$ cat src/rtl/if_id_pipe_reg.sv
// IF/ID pipeline register with a valid/ready handshake and a 2-entry skid buffer, so in_ready is registered.
// Flush inserts a NOP bubble. Optional stall/bubble counters are built when IF_ID_PERF_EN is defined.
module if_id_pipe_reg #(
    parameter int                  IR_SIZE  = 16,
    parameter int                  PC_SIZE  = 32,
    parameter logic [IR_SIZE-1:0]  NOP_WORD = '0,
    parameter logic [PC_SIZE-1:0]  RESET_PC = 32,
    parameter int                  CNT_W    = 16
) (
    input  logic               clk,
    input  logic               reset,
    input  logic               in_valid,
    output logic               in_ready,
    input  logic [IR_SIZE-1:0] in_ir,
    input  logic [PC_SIZE-1:0] in_pc,
    input  logic               flush,
    output logic               out_valid,
    input  logic               out_ready,
    output logic [IR_SIZE-1:0] out_ir,
    output logic [PC_SIZE-1:0] out_pc
`ifdef IF_ID_PERF_EN
    ,
    output logic [CNT_W-1:0]   stall_cnt,
    output logic [CNT_W-1:0]   bubble_cnt
`endif
);

    logic               main_valid_q, main_valid_d;
    logic [IR_SIZE-1:0] main_ir_q, main_ir_d;
    logic [PC_SIZE-1:0] main_pc_q, main_pc_d;
    logic               skid_valid_q, skid_valid_d;
    logic [IR_SIZE-1:0] skid_ir_q, skid_ir_d;
    logic [PC_SIZE-1:0] skid_pc_q, skid_pc_d;
    logic               in_ready_q, in_ready_d;
    logic               accept, pop;

    assign accept = in_valid && in_ready_q;
    assign pop    = main_valid_q && out_ready;

    always_comb begin
        main_valid_d = main_valid_q;
        main_ir_d    = main_ir_q;
        main_pc_d    = main_pc_q;
        skid_valid_d = skid_valid_q;
        skid_ir_d    = skid_ir_q;
        skid_pc_d    = skid_pc_q;
        if (flush) begin
            // main_pc keeps its value so the redirect point stays visible
            main_valid_d = 1'b0;
            main_ir_d    = NOP_WORD;
            skid_valid_d = 1'b0;
        end else if (!main_valid_q) begin
            if (accept) begin
                main_valid_d = 1'b1;
                main_ir_d    = in_ir;
                main_pc_d    = in_pc;
            end
        end else if (pop) begin
            if (skid_valid_q) begin
                main_ir_d    = skid_ir_q;
                main_pc_d    = skid_pc_q;
                skid_valid_d = 1'b0;
            end else if (accept) begin
                main_ir_d    = in_ir;
                main_pc_d    = in_pc;
            end else begin
                main_valid_d = 1'b0;
                main_ir_d    = NOP_WORD;
            end
        end else if (accept) begin
            skid_valid_d = 1'b1;
            skid_ir_d    = in_ir;
            skid_pc_d    = in_pc;
        end
        in_ready_d = !skid_valid_d;
    end

    always_ff @(posedge clk) begin
        if (!reset) begin
            main_valid_q <= 1'b0;
            main_ir_q    <= NOP_WORD;
            main_pc_q    <= RESET_PC;
            skid_valid_q <= 1'b0;
            in_ready_q   <= 1'b1;
        end else begin
            main_valid_q <= main_valid_d;
            main_ir_q    <= main_ir_d;
            main_pc_q    <= main_pc_d;
            skid_valid_q <= skid_valid_d;
            in_ready_q   <= in_ready_d;
        end
    end

    // Skid payload is only meaningful while skid_valid is set, so it needs no reset
    always_ff @(posedge clk) begin
        skid_ir_q <= skid_ir_d;
        skid_pc_q <= skid_pc_d;
    end

    assign in_ready  = in_ready_q;
    assign out_valid = main_valid_q;
    assign out_ir    = main_ir_q;
    assign out_pc    = main_pc_q;

`ifdef IF_ID_PERF_EN
    logic [CNT_W-1:0] stall_cnt_q, stall_cnt_d;
    logic [CNT_W-1:0] bubble_cnt_q, bubble_cnt_d;

    always_comb begin
        stall_cnt_d  = stall_cnt_q + {{(CNT_W-1){1'b0}}, (main_valid_q && !out_ready)};
        bubble_cnt_d = bubble_cnt_q + {{(CNT_W-1){1'b0}}, !main_valid_q};
    end

    always_ff @(posedge clk) begin
        if (!reset) begin
            stall_cnt_q  <= '0;
            bubble_cnt_q <= '0;
        end else begin
            stall_cnt_q  <= stall_cnt_d;
            bubble_cnt_q <= bubble_cnt_d;
        end
    end

    assign stall_cnt  = stall_cnt_q;
    assign bubble_cnt = bubble_cnt_q;
`endif

endmodule

$ cat config.mk
export PLATFORM = asap7
export DESIGN_NAME = if_id_pipe_reg
export DESIGN_NICKNAME = d
export VERILOG_FILES = /design/src/rtl/if_id_pipe_reg.sv
export SDC_FILE = /design/constraint.sdc
export NUM_CORES = 1
export LEC_CHECK = 0
export BUFFER_PORTS_ARGS = -buffer_cell BUFx2_ASAP7_75t_R
export CORE_UTILIZATION = 50
export CORNER = TC
export DETAILED_ROUTE_END_ITERATION = 6
export PLACE_DENSITY_LB_ADDON = 0.08
export SLEW_MARGIN = 15
export SYNTH_ARGS = -nofsm -noshare
export SYNTH_HDL_FRONTEND = slang
export SYNTH_SLANG_ARGS = --single-unit
$ cat constraint.sdc
# times in ps, capacitances in fF
create_clock -name clk -period 240 [get_ports clk]
set_input_delay 48 -clock clk [delete_from_list [all_inputs] [get_ports clk]]
set_output_delay 48 -clock clk [all_outputs]
set_load 5 [all_outputs]
# After elaboration in Yosys (flattened, before gate mapping)
# Cells that the tools add are included.
# totals
out_inout_bits,50
ff_bits,99
input_bits,53
# op_classes
eq_ne,1
n_reduce_logical,8
n_mux,17
bitwise_logic,3
# ops
operator,count
32-bit 2-to-1 mux,4
16-bit 2-to-1 mux,5
1-bit 2-to-1 mux,8
2-bit AND reduction,2
4-bit AND reduction,1
1-bit NOT,3
1-bit logical AND,2
"2-bit by 1-bit != test with 1-bit output, second input constant",1
2-bit nonzero test,1
2-bit OR reduction,1
1-bit zero test,1

# Longest topological paths before layout
# Gate-level depths: netlist of the first run.
# logic_depth
depth_word,6
ltp_mapped,7
ltp_nobuf,4

# Least setup slack after synthesis of the first run
# OpenSTA, ideal clock, no wires.
# synth_path
path_type,reg2reg
startpoint,register main_valid_q (netlist: out_valid)
endpoint,register main_ir_q[10] (netlist: out_ir[10])
stages_incl_launch_ff,7
arrival_time_ps,230.8
slack_ps,-12.2
setup_time_ps,21.4
synth_period_minus_slack_ps,252.2
cell_sequence,DFFHQNx1 > INVx1 > AND2x2 > OR4x1 > BUFx3 > BUFx6f > OAI22x1
# synth_via
elab_chain_cells,3
word_cells_on_any_way,5
classes_between,eq/ne (1); mux (1); reduce/logical (3)
# synth_rtl
item,line,text
"start, declared",28,"logic main_valid_q, main_valid_d;"
"start signal, assigned",86,main_valid_q <= main_valid_d;
1-bit logical AND,38,assign pop = main_valid_q && out_ready;
2-bit by 1-bit != test with 1-bit output (no source line),--,
2-bit AND reduction (no source line),--,
"end signal, assigned",87,main_ir_q <= main_ir_d;
"end, declared",29,"logic [IR_SIZE-1:0] main_ir_q, main_ir_d;"
# Parallel ways exist; a longest one is shown, timed or not.
# A chain may end at the register's enable or synchronous reset.

# Final worst setup path of the first run
# layout_path
startpoint,register main_valid_q (netlist: out_valid)
endpoint,register skid_pc_q[7]
# layout_via
elab_chain_cells,3
# layout_rtl
item,line,text
1-bit logical AND,38,
1-bit NOT (no source line),--,
4-bit AND reduction (no source line) *,--,
"end signal, assigned",97,skid_pc_q <= skid_pc_d;
"end, declared",33,"logic [PC_SIZE-1:0] skid_pc_q, skid_pc_d;"
# Mark *: on every way between the ends. The rest lies on a longest branch, timed or not.

==> results of run 1 <==
## layout make-up
type,count,area (um2)
well taps,80,2.333
clock buffers,14,1.866
multi-input cells,288,27.53
clock inverters,2,0.1458
inverters,53,2.347
fillers,662,42.91
repair buffers,171,13.56
flip-flops and latches,99,28.87
## metrics by stage
| stage | total power (W) | hold slack [ps] |
|---|---|---|
| 4_1_cts | 0.001224 | 0.02708 |
| 6_report | 0.001227 | 10.95 |
| 5_1_grt | 0.001262 | 6.724 |
| 3_5_place_dp | 0.0009217 | 52.11 |
| 2_1_floorplan | 0.0008701 | 50.47 |
| 3_3_place_gp | 0.0009185 | 51.65 |
## kinds of logic (layout without fill, tap and decap cells)
kind of cell | Yosys count | count (layout)
compound gates | 180 | 180
simple gates | 108 | 108
flops | 99 | 99
buf+inv | 91 | 240
## power by group through the flow
stage               sequential (W)  combinational [W]  clock [W]
floorplan                 0.000678           0.000192          0
global placement          0.000683           0.000236          0
detailed placement        0.000683           0.000238          0
CTS                       0.000663           0.000246   0.000315
global route              0.000668           0.000264   0.000330
finish                    0.000663           0.000252   0.000312
## sequential cells by signal, indices dropped and copies added (netlist names)
register and cells:
skid_valid_q 1, out_ir 16, out_pc 32, in_ready 1
skid_pc_q 32, skid_ir_q 16, out_valid 1
## layer usage
| metal | share of wire, % | track usage (%) |
|---|---|---|
| M7 | 0 | 0 |
| M6 | 0 | 0 |
| M5 | 6.2 | 4.124 |
| M4 | 7.9 | 2.915 |
| M3 | 46 | 16.08 |
| M2 | 40 | 17.20 |
## worst max-delay path, stage by stage, from the launching register on
cell and delay [ps]:
DFFHQNx1 64, NOR2x1 29, AND4x1 41, BUFx6f 27
BUFx6f 29, NOR2x1 13, AO21x1 23
## Yosys cell counts
library cell | number | area [um2]
AND2x2 | 2 | 0.1750
AND3x1 | 1 | 0.08748
AND4x1 | 1 | 0.1021
AO21x1 | 112 | 9.798
BUFx12f | 1 | 0.2624
BUFx2 | 27 | 1.968
BUFx3 | 7 | 0.6124
BUFx6f | 3 | 0.4374
DFFHQNx1 | 99 | 28.87
INVx1 | 52 | 2.274
INVx2 | 1 | 0.05832
NAND2x1 | 17 | 1.487
NOR2x1 | 82 | 7.173
NOR3x1 | 1 | 0.1604
OA211x2 | 32 | 3.732
OA21x2 | 18 | 1.837
OAI21x1 | 2 | 0.2333
OAI22x1 | 16 | 2.333
OR2x2 | 1 | 0.08748
OR4x1 | 2 | 0.2041
OR5x1 | 1 | 0.1166
## timing repair
action,4_1_cts,5_1_grt
endpoints found under the setup margin,1,2
hold buffers,22,26
gates resized for setup,1,3
endpoints found under the hold margin,22,26
## path summary, 6_finish.rpt
kind / end / cells past startpoint / from / slack [ps]
worst max-delay path: skid_pc_q[7]$_DFFE_PP_ / 6 / out_valid$_SDFF_PP0_ / 5
worst min-delay path: out_pc[5]$_SDFFE_PN1P_ / 3 / reset / 11
worst max register to register: skid_pc_q[7]$_DFFE_PP_ / 6 / out_valid$_SDFF_PP0_ / 5
worst min register to register: out_ir[6]$_SDFFE_PP0P_ / 1 / out_ir[6]$_SDFFE_PP0P_ / 51
==> metrics.cfg, run 1 <==
[outcome]
outcome=completed

[synth]
synthesis.instances=478
synth-compound-area-share_pct=28.92
yosysWarningCount=1
syn_nets=531
synth_xor_area_share_pct=0
synth_adder_area_share_pct=0
synth_cell_type_count=21
ys_seq_elements=99
yosys.area_share.simple_pct=15.47
synth_area_um2=62.01
synth_comb_area_leader=compound AO/OA/AOI/OAI gates
syn_area_per_cell_um2=0.1297
seq_area_frac_synth_pct=46.56

[finish]
diodes=0
drive_gt1_share_pct=38.60
final_common_cell=BUFx2
fin_cells=707
stdcell_area_um2=76.65
nNetsFinal=675
mostFrequentLayoutCells=150 x BUFx2, 112 x AO21x1, 99 x DFFHQNx1
area_growth_pct=23.61
fin_util_pct=64.11

[drt]
firstDrtPassIters=3
antenna_left=0
drt-vias-per-instance=6.412
wl_m4_um=91
routed_wl_um=1149
m2_length_um=454
dr_wl_m3_um=531
drtIter0Drc=89
drc=0
wire_per_inst_um=1.625
vias=4533

[pwr]
power_leakage_nw=66.50
p_seq_share_pct=54.0
clock_power_share_pct=25.4
power.switching_w=0.0003292
p_comb_share_pct=20.5
ir_drop_v=0.01036
p_per_area_nw_per_um2=16000
p_sw_share_pct=26.84
p_int_w=0.0008972

[floorplanning]
die_w_um=13.14
core_um2=119.6
ios=103
initial_core_util_pct=51.87
fp.dieH_um=13.14
dieArea_um2=172.6
rows=40

[critical_path]
critPathLaunchType=flip-flop
cp_max_fo=15
cp-end-kind=flip-flop
worstPathRequired_ps=303
critPathKind=reg -> reg
critPathArrivalTime_ps=298

[sta]
tightest_slew_ps=73.24
min_period_over_period_pct=97.97
setup_tns_ps=0
final.min_clock_period_ps=235.1
rsz0062_at_grt=yes
setup_slack_ps=4.880
setup_violations=0
slew_headroom_pct=77.11
fin_skew_ps=4.361
drv_slew=0
hold_viol=0
timing.fmax_ghz=4.253

[clock_network]
htreeDepth=3
cts_tree=done
clk_path_buf_depth=2
clk_latency_ps=66
clockRootBuffer=BUFx4
cts_setup_buffers=0
cts.sinks=99
numCtsBuffers=9
path_clk_slew_ps=27

[run]
maxCapViolCount=0

[global_routing]
gr-total-overflow=0
grt_max_degree=48
grt_pass1_wl_um=1892
grt_pass1_vias=4275
gr-usage-all-layers_pct=8.219

[placed_design]
gp_congestion=0.5185
place_inst=643
placed_area_um2=71.05
portBuffers=102
place_ws_ps=6.035
dp_hpwl_um=799.6

[worst_hold_path]
hold_class=in -> reg

Note: power is estimated with default switching activity, not from simulation.
==> run 2, diff against run 1 <==
==> constraint.sdc (replaced) <==
# times in ps, capacitances in fF
create_clock -name clk -period 195 [get_ports clk]
set_input_delay 39 -clock clk [delete_from_list [all_inputs] [get_ports clk]]
set_output_delay 39 -clock clk [all_outputs]
set_load 5 [all_outputs]
==> run 2 against run 1 <==
Highest routed layer unchanged; the flow now finishes with violations (setup timing); non-clock buffer count grew 67; largest power group unchanged; critical path type unchanged; register-to-register slack worse by 50 ps; die area did not move.
==> metrics.cfg, run 2 (synthesis gave the netlist of run 1 again) <==
[outcome]
outcome=finished, violations left  ; was completed
violations=setup timing

[sta]
drv_slew=0  ; unchanged
min_period_over_period_pct=123.2  ; was 97.97%
setup_tns_ps=-3495  ; was 0 ps
tightest_slew_ps=73.96  ; was 73.24 ps
rsz0062_at_grt=yes  ; unchanged
slew_headroom_pct=76.89  ; was 77.11%
timing.fmax_ghz=4.164  ; was 4.253 GHz
hold_viol=0  ; unchanged
setup_slack_ps=-45.18  ; was 4.880 ps
fin_skew_ps=4.007  ; was 4.361 ps
setup_violations=144  ; was 0
final.min_clock_period_ps=240.2  ; was 235.1 ps
hold_slack_ps=6.425  ; was 10.95 ps

[clock_network]
numCtsBuffers=9  ; unchanged
htreeDepth=3  ; unchanged
clk_path_buf_depth=2  ; unchanged
cts_tree=done  ; unchanged
clockRootBuffer=BUFx4  ; unchanged
cts.sinks=99  ; unchanged
path_clk_slew_ps=29  ; was 27 ps
clk_latency_ps=66  ; about the same

[finish]
nNetsFinal=742  ; was 675
final_common_cell=AO21x1  ; was BUFx2
drive_gt1_share_pct=50.87  ; was 38.60%
mostFrequentLayoutCells=112 x AO21x1, 103 x BUFx3, 100 x BUFx2  ; was 150 x BUFx2, 112 x AO21x1, 99 x DFFHQNx1
diodes=0  ; unchanged
stdcell_area_um2=88.62  ; was 76.65 um2
fillers=618  ; was 662
area_growth_pct=42.91  ; was 23.61%

[drt]
drtIter0Drc=66  ; was 89
antenna_left=0  ; unchanged
drt-vias-per-instance=6.382  ; was 6.412
vias=4927  ; was 4533
firstDrtPassIters=4  ; was 3
routed_wl_um=1355  ; was 1149 um
wire_per_inst_um=1.755  ; was 1.625 um
drc=0  ; unchanged

[floorplanning]
ios=103  ; unchanged
core_um2=119.6  ; unchanged
initial_core_util_pct=51.87  ; unchanged
dieArea_um2=172.6  ; unchanged
die_w_um=13.14  ; unchanged
fp.dieH_um=13.14  ; unchanged
rows=40  ; unchanged

[placed_design]
portBuffers=102  ; unchanged
placed_area_um2=72.59  ; was 71.05 um2
dp_hpwl_um=807.2  ; was 799.6 um
gp_congestion=0.5187  ; was 0.5185

[global_routing]
gr-total-overflow=0  ; unchanged
grt_max_degree=41  ; was 48
grt_pass1_vias=4847  ; was 4275
gr-usage-all-layers_pct=9.782  ; was 8.219%
grt_pass1_wl_um=2224  ; was 1892 um

[critical_path]
cpPeakStageDelay_ps=64  ; about the same
critPathKind=reg -> reg  ; unchanged
crit_path_cell_trace=OR2x2 > OAI21x1 > NAND2x1 > BUFx6f > OA211x2  ; was NOR2x1 > AND4x1 > BUFx6f > BUFx6f > NOR2x1 > AO21x1
critPathArrivalTime_ps=293  ; was 298 ps
cp_max_fo=21  ; was 15
critPathSlowestCell=DFFHQNx1  ; unchanged
critPathLaunchType=flip-flop  ; unchanged
worstPathRequired_ps=248  ; was 303 ps
ff2ff_path_depth=5  ; was 6
cp-end-kind=flip-flop  ; unchanged

[worst_hold_path]
holdPathStages=3  ; unchanged
hold_class=in -> reg  ; unchanged

[pwr]
ir_drop_v=0.01182  ; was 0.01036 V
power_leakage_nw=92.93  ; was 66.50 nW
p_per_area_nw_per_um2=17370  ; was 16000 nW/um2

[run]
maxCapViolCount=0  ; unchanged

## run 2: cell types whose count changed in the layout (fill, tap and decap cells not counted), moves of 2 or more
cell and delta:
BUFx12f +17, INVx2 +2, BUFx6f +5, NOR2x1 -42, NOR2x2 +42, BUFx2 -50
INVx1 -2, BUFx3 +94
## run 2: repair_timing
item | CTS | global route
gates cloned | 12 | 0
hold buffers | 48 | 0
setup buffers | 40 | 14
pin swaps | 6 | 9
endpoints found under the hold margin | 48 | 0
endpoints found under the setup margin | 149 | 149
resized for setup | 117 | 31
## run 2: layout make-up
type                       count  area, um2  area share [%]
clock buffer                  13      1.473           1.662
timing repair buffer         238      23.50           26.52
inverter                      53      2.377           2.682
clock inverter                 1    0.07290         0.08226
multi-input combinational    288      29.99           33.84
sequential                    99      28.87           32.58
tap                           80      2.333           2.632
## run 2: path summary, 6_finish.rpt
kind                                              from                       to  slack (ps)
worst min register to register  out_ir[8]$_SDFFE_PP0P_   out_ir[8]$_SDFFE_PP0P_          64
worst max-delay path              out_valid$_SDFF_PP0_  out_pc[10]$_SDFFE_PN0P_         -45
worst max register to register    out_valid$_SDFF_PP0_  out_pc[10]$_SDFFE_PN0P_         -45
worst min-delay path                         in_pc[11]  skid_pc_q[11]$_DFFE_PP_           6
## run 2: layer usage
metal | global-route usage [%] | wire length [um] | vias to the layer above
M4 | 2.599 | 116 | 72
M6 | 0 | 0 | 0
M3 | 19.62 | 669 | 284
M7 | 0 | 0 | -
M1 | - | - | 2005
M2 | 21.16 | 505 | 2566
M5 | 4.380 | 63 | 0
## run 2: metrics by stage
| step | power, W | cells | util (%) | setup WS (ps) |
|---|---|---|---|---|
| floorplan | 0.001094 | 478 | - | -49.60 |
| global placement | 0.001153 | 648 | 60.72 | -31.15 |
| detailed placement | 0.001158 | 648 | 60.72 | -33.41 |
| CTS | 0.001522 | 762 | 72.07 | -44.09 |
| global route | 0.001586 | 772 | 74.12 | -54.27 |
| finish | 0.001540 | 772 | 74.12 | -45.18 |
## run 2: power by group
part / internal, W / switching (W)
clock: 0.000135 / 0.000188
sequential: 0.000747 / 0.0000920
combinational: 0.000231 / 0.000146
## run 2: critical path, delay by kind of cell, from the launching register on
kind	cells	cell delay, ps
buffers and inverters	1	30
AOI/OAI and AO/OA	2	61
DFF	1	64
and+or+nand+nor	2	67
==> run 3, diff against run 2 <==
--- a/config.mk
+++ b/config.mk
@@ -6,10 +6,13 @@
 export NUM_CORES = 1
 export LEC_CHECK = 0
 export BUFFER_PORTS_ARGS = -buffer_cell BUFx2_ASAP7_75t_R
+export CORE_ASPECT_RATIO = 0.6
 export CORE_UTILIZATION = 50
 export CORNER = TC
 export DETAILED_ROUTE_END_ITERATION = 6
+export GPL_ROUTABILITY_DRIVEN = 0
 export PLACE_DENSITY_LB_ADDON = 0.08
+export RECOVER_POWER = 50
 export SLEW_MARGIN = 15
 export SYNTH_ARGS = -nofsm -noshare
 export SYNTH_HDL_FRONTEND = slang
==> run 3 against run 2 <==
Flip-flop and latch count did not move; setup slack improved by 0.66 ps; cell count increased by 0.39%; via count is 3.2% higher; critical path depth up 1; largest power group unchanged; first-iteration DRC count rose by 35%; the run still ends with setup timing unresolved.
==> metrics.cfg, run 3 (synthesis gave the netlist of run 1 again) <==
[drt]
wl_m4_um=159  ; was 116 um
drc=0  ; unchanged
firstDrtPassIters=3  ; was 4
drt-vias-per-instance=6.561  ; was 6.382
vias=5085  ; was 4927
m2_length_um=565  ; was 505 um
drtIter0Drc=89  ; was 66
routed_wl_um=1387  ; was 1355 um
top_layer_used=M5  ; unchanged
wire_per_inst_um=1.790  ; was 1.755 um
dr_wl_m3_um=615  ; was 669 um
antenna_left=0  ; unchanged

[floorplanning]
dieArea_um2=174.0  ; was 172.6 um2
fp.dieH_um=10.63  ; was 13.14 um
die_w_um=16.38  ; was 13.14 um
ios=103  ; unchanged
initial_core_util_pct=51.77  ; was 51.87%
rows=31  ; was 40
core_um2=119.8  ; was 119.6 um2

[run]
maxCapViolCount=0  ; unchanged

[sta]
min_period_over_period_pct=122.8  ; was 123.2%
drv_slew=0  ; unchanged
fin_skew_ps=4.650  ; was 4.007 ps
slew_headroom_pct=77.11  ; was 76.89%
final.min_clock_period_ps=239.5  ; was 240.2 ps
tightest_slew_ps=73.26  ; was 73.96 ps
hold_viol=0  ; unchanged
hold_slack_ps=7.027  ; was 6.425 ps
rsz0062_at_grt=yes  ; unchanged
setup_violations=149  ; was 144
timing.fmax_ghz=4.175  ; was 4.164 GHz
setup_slack_ps=-44.52  ; was -45.18 ps

[clock_network]
cts.sinks=99  ; unchanged
clk_path_buf_depth=2  ; unchanged
clockRootBuffer=BUFx4  ; unchanged
clk_latency_ps=66  ; about the same
htreeDepth=3  ; unchanged
numCtsBuffers=9  ; unchanged
path_clk_slew_ps=29  ; about the same
cts_tree=done  ; unchanged

[global_routing]
grt_pass1_wl_um=2180  ; was 2224 um
gr-usage-all-layers_pct=9.732  ; was 9.782%
grt_max_degree=34  ; was 41
grt_pass1_vias=4779  ; was 4847
gr-total-overflow=0  ; unchanged

[placed_design]
place_inst=639  ; was 648
dp_hpwl_um=867.9  ; was 807.2 um
portBuffers=102  ; unchanged
place_ws_ps=-41.90  ; was -33.41 ps
placed_area_um2=73.09  ; was 72.59 um2

[outcome]
violations=setup timing  ; unchanged
outcome=finished, violations left  ; unchanged

[critical_path]
critPathLaunchType=flip-flop  ; unchanged
path_buf_inv=2  ; was 1
cp-end-kind=flip-flop  ; unchanged
worstPathRequired_ps=247  ; was 248 ps
critPathSlowestCell=DFFHQNx1  ; unchanged
cp_max_fo=10  ; was 21
cp_top_family=simple AND/OR/NAND/NOR gates  ; unchanged
cpPeakStageDelay_ps=58  ; was 64 ps
crit_path_cell_trace=BUFx3 > OR2x6 > OA21x2 > OR4x1 > BUFx6f > OAI22x1  ; was OR2x2 > OAI21x1 > NAND2x1 > BUFx6f > OA211x2
critPathArrivalTime_ps=291  ; was 293 ps
critPathKind=reg -> reg  ; unchanged

[finish]
fin_cells=775  ; was 772
fillers=546  ; was 618
drive_gt1_share_pct=53.72  ; was 50.87%
nNetsFinal=762  ; was 742
diodes=0  ; unchanged
stdcell_area_um2=91.42  ; was 88.62 um2
final_common_cell=AO21x1  ; unchanged
area_growth_pct=47.42  ; was 42.91%
mostFrequentLayoutCells=112 x AO21x1, 106 x BUFx3, 101 x BUFx2  ; was 112 x AO21x1, 103 x BUFx3, 100 x BUFx2

[pwr]
ir_drop_v=0.005978  ; was 0.01182 V
p_seq_share_pct=51.8  ; was 54.5%
p_comb_share_pct=24.3  ; was 24.5%
power_leakage_nw=98.27  ; was 92.93 nW
clock_power_share_pct=23.9  ; was 21.0%
p_int_w=0.001181  ; was 0.001113 W
power.switching_w=0.0004447  ; was 0.0004263 W
p_sw_share_pct=27.35  ; was 27.69%
p_per_area_nw_per_um2=17790  ; was 17370 nW/um2
finalPower_w=0.001626  ; was 0.001540 W

[worst_hold_path]
hold_class=in -> reg  ; unchanged

## run 3: final timing paths
path / startpoint / to / slack, ps / cells past startpoint
max reg2reg: out_valid$_SDFF_PP0_ / out_ir[2]$_SDFFE_PP0P_ / -45 / 6
max: out_valid$_SDFF_PP0_ / out_ir[2]$_SDFFE_PP0P_ / -45 / 6
min reg2reg: out_ir[7]$_SDFFE_PP0P_ / out_ir[7]$_SDFFE_PP0P_ / 65 / 2
min: in_pc[18] / skid_pc_q[18]$_DFFE_PP_ / 7 / 3
## run 3: worst register-to-register path: cells and delay by family (launching register included)
kind	cells	stage delay (ps)
flops	1	58
simple gates	2	73
buf+inv	2	53
compound gates	2	42
## run 3: what timing repair did
item / CTS / global route
setup endpoints to repair: 149 / 149
resized for setup: 142 / 21
setup buffers: 36 / 21
cloned: 16 / 0
pin swaps: 9 / 7
hold endpoints to repair: 48 / 0
hold buffers: 48 / 0
## run 3: area by class of cell
cell class / instances / area, um2 / share of cell area [%]
inverter: 53 / 2.406 / 2.632
multi-input combinational: 288 / 30.55 / 33.41
sequential: 99 / 28.87 / 31.58
clock inverter: 2 / 0.1458 / 0.1595
tap: 62 / 1.808 / 1.978
timing repair buffer: 258 / 25.76 / 28.18
clock buffer: 13 / 1.881 / 2.057
## run 3: layer usage
layer / track usage, % / up-vias
M5: 2.818 / 0
M3: 17.87 / 297
M6: 0 / 0
M4: 3.851 / 67
M7: 0 / -
M1: - / 2046
M2: 23.08 / 2675
## run 3: per-stage QoR
stage / TNS [ps] / util, %
floorplan: -3218 / -
global placement: -3055 / 61.02
detailed placement: -3404 / 61.02
CTS: -3786 / 73.97
global route: -4925 / 76.32
finish: -3984 / 76.32
## run 3: power groups by stage
stage | sequential (W) | combinational [W] | clock (W)
2_1_floorplan | 0.000844 | 0.000250 | 0
3_5_place_dp | 0.000850 | 0.000310 | 0
6_report | 0.000843 | 0.000394 | 0.000389
4_1_cts | 0.000837 | 0.000378 | 0.000392
5_1_grt | 0.000848 | 0.000410 | 0.000408
3_3_place_gp | 0.000849 | 0.000306 | 0
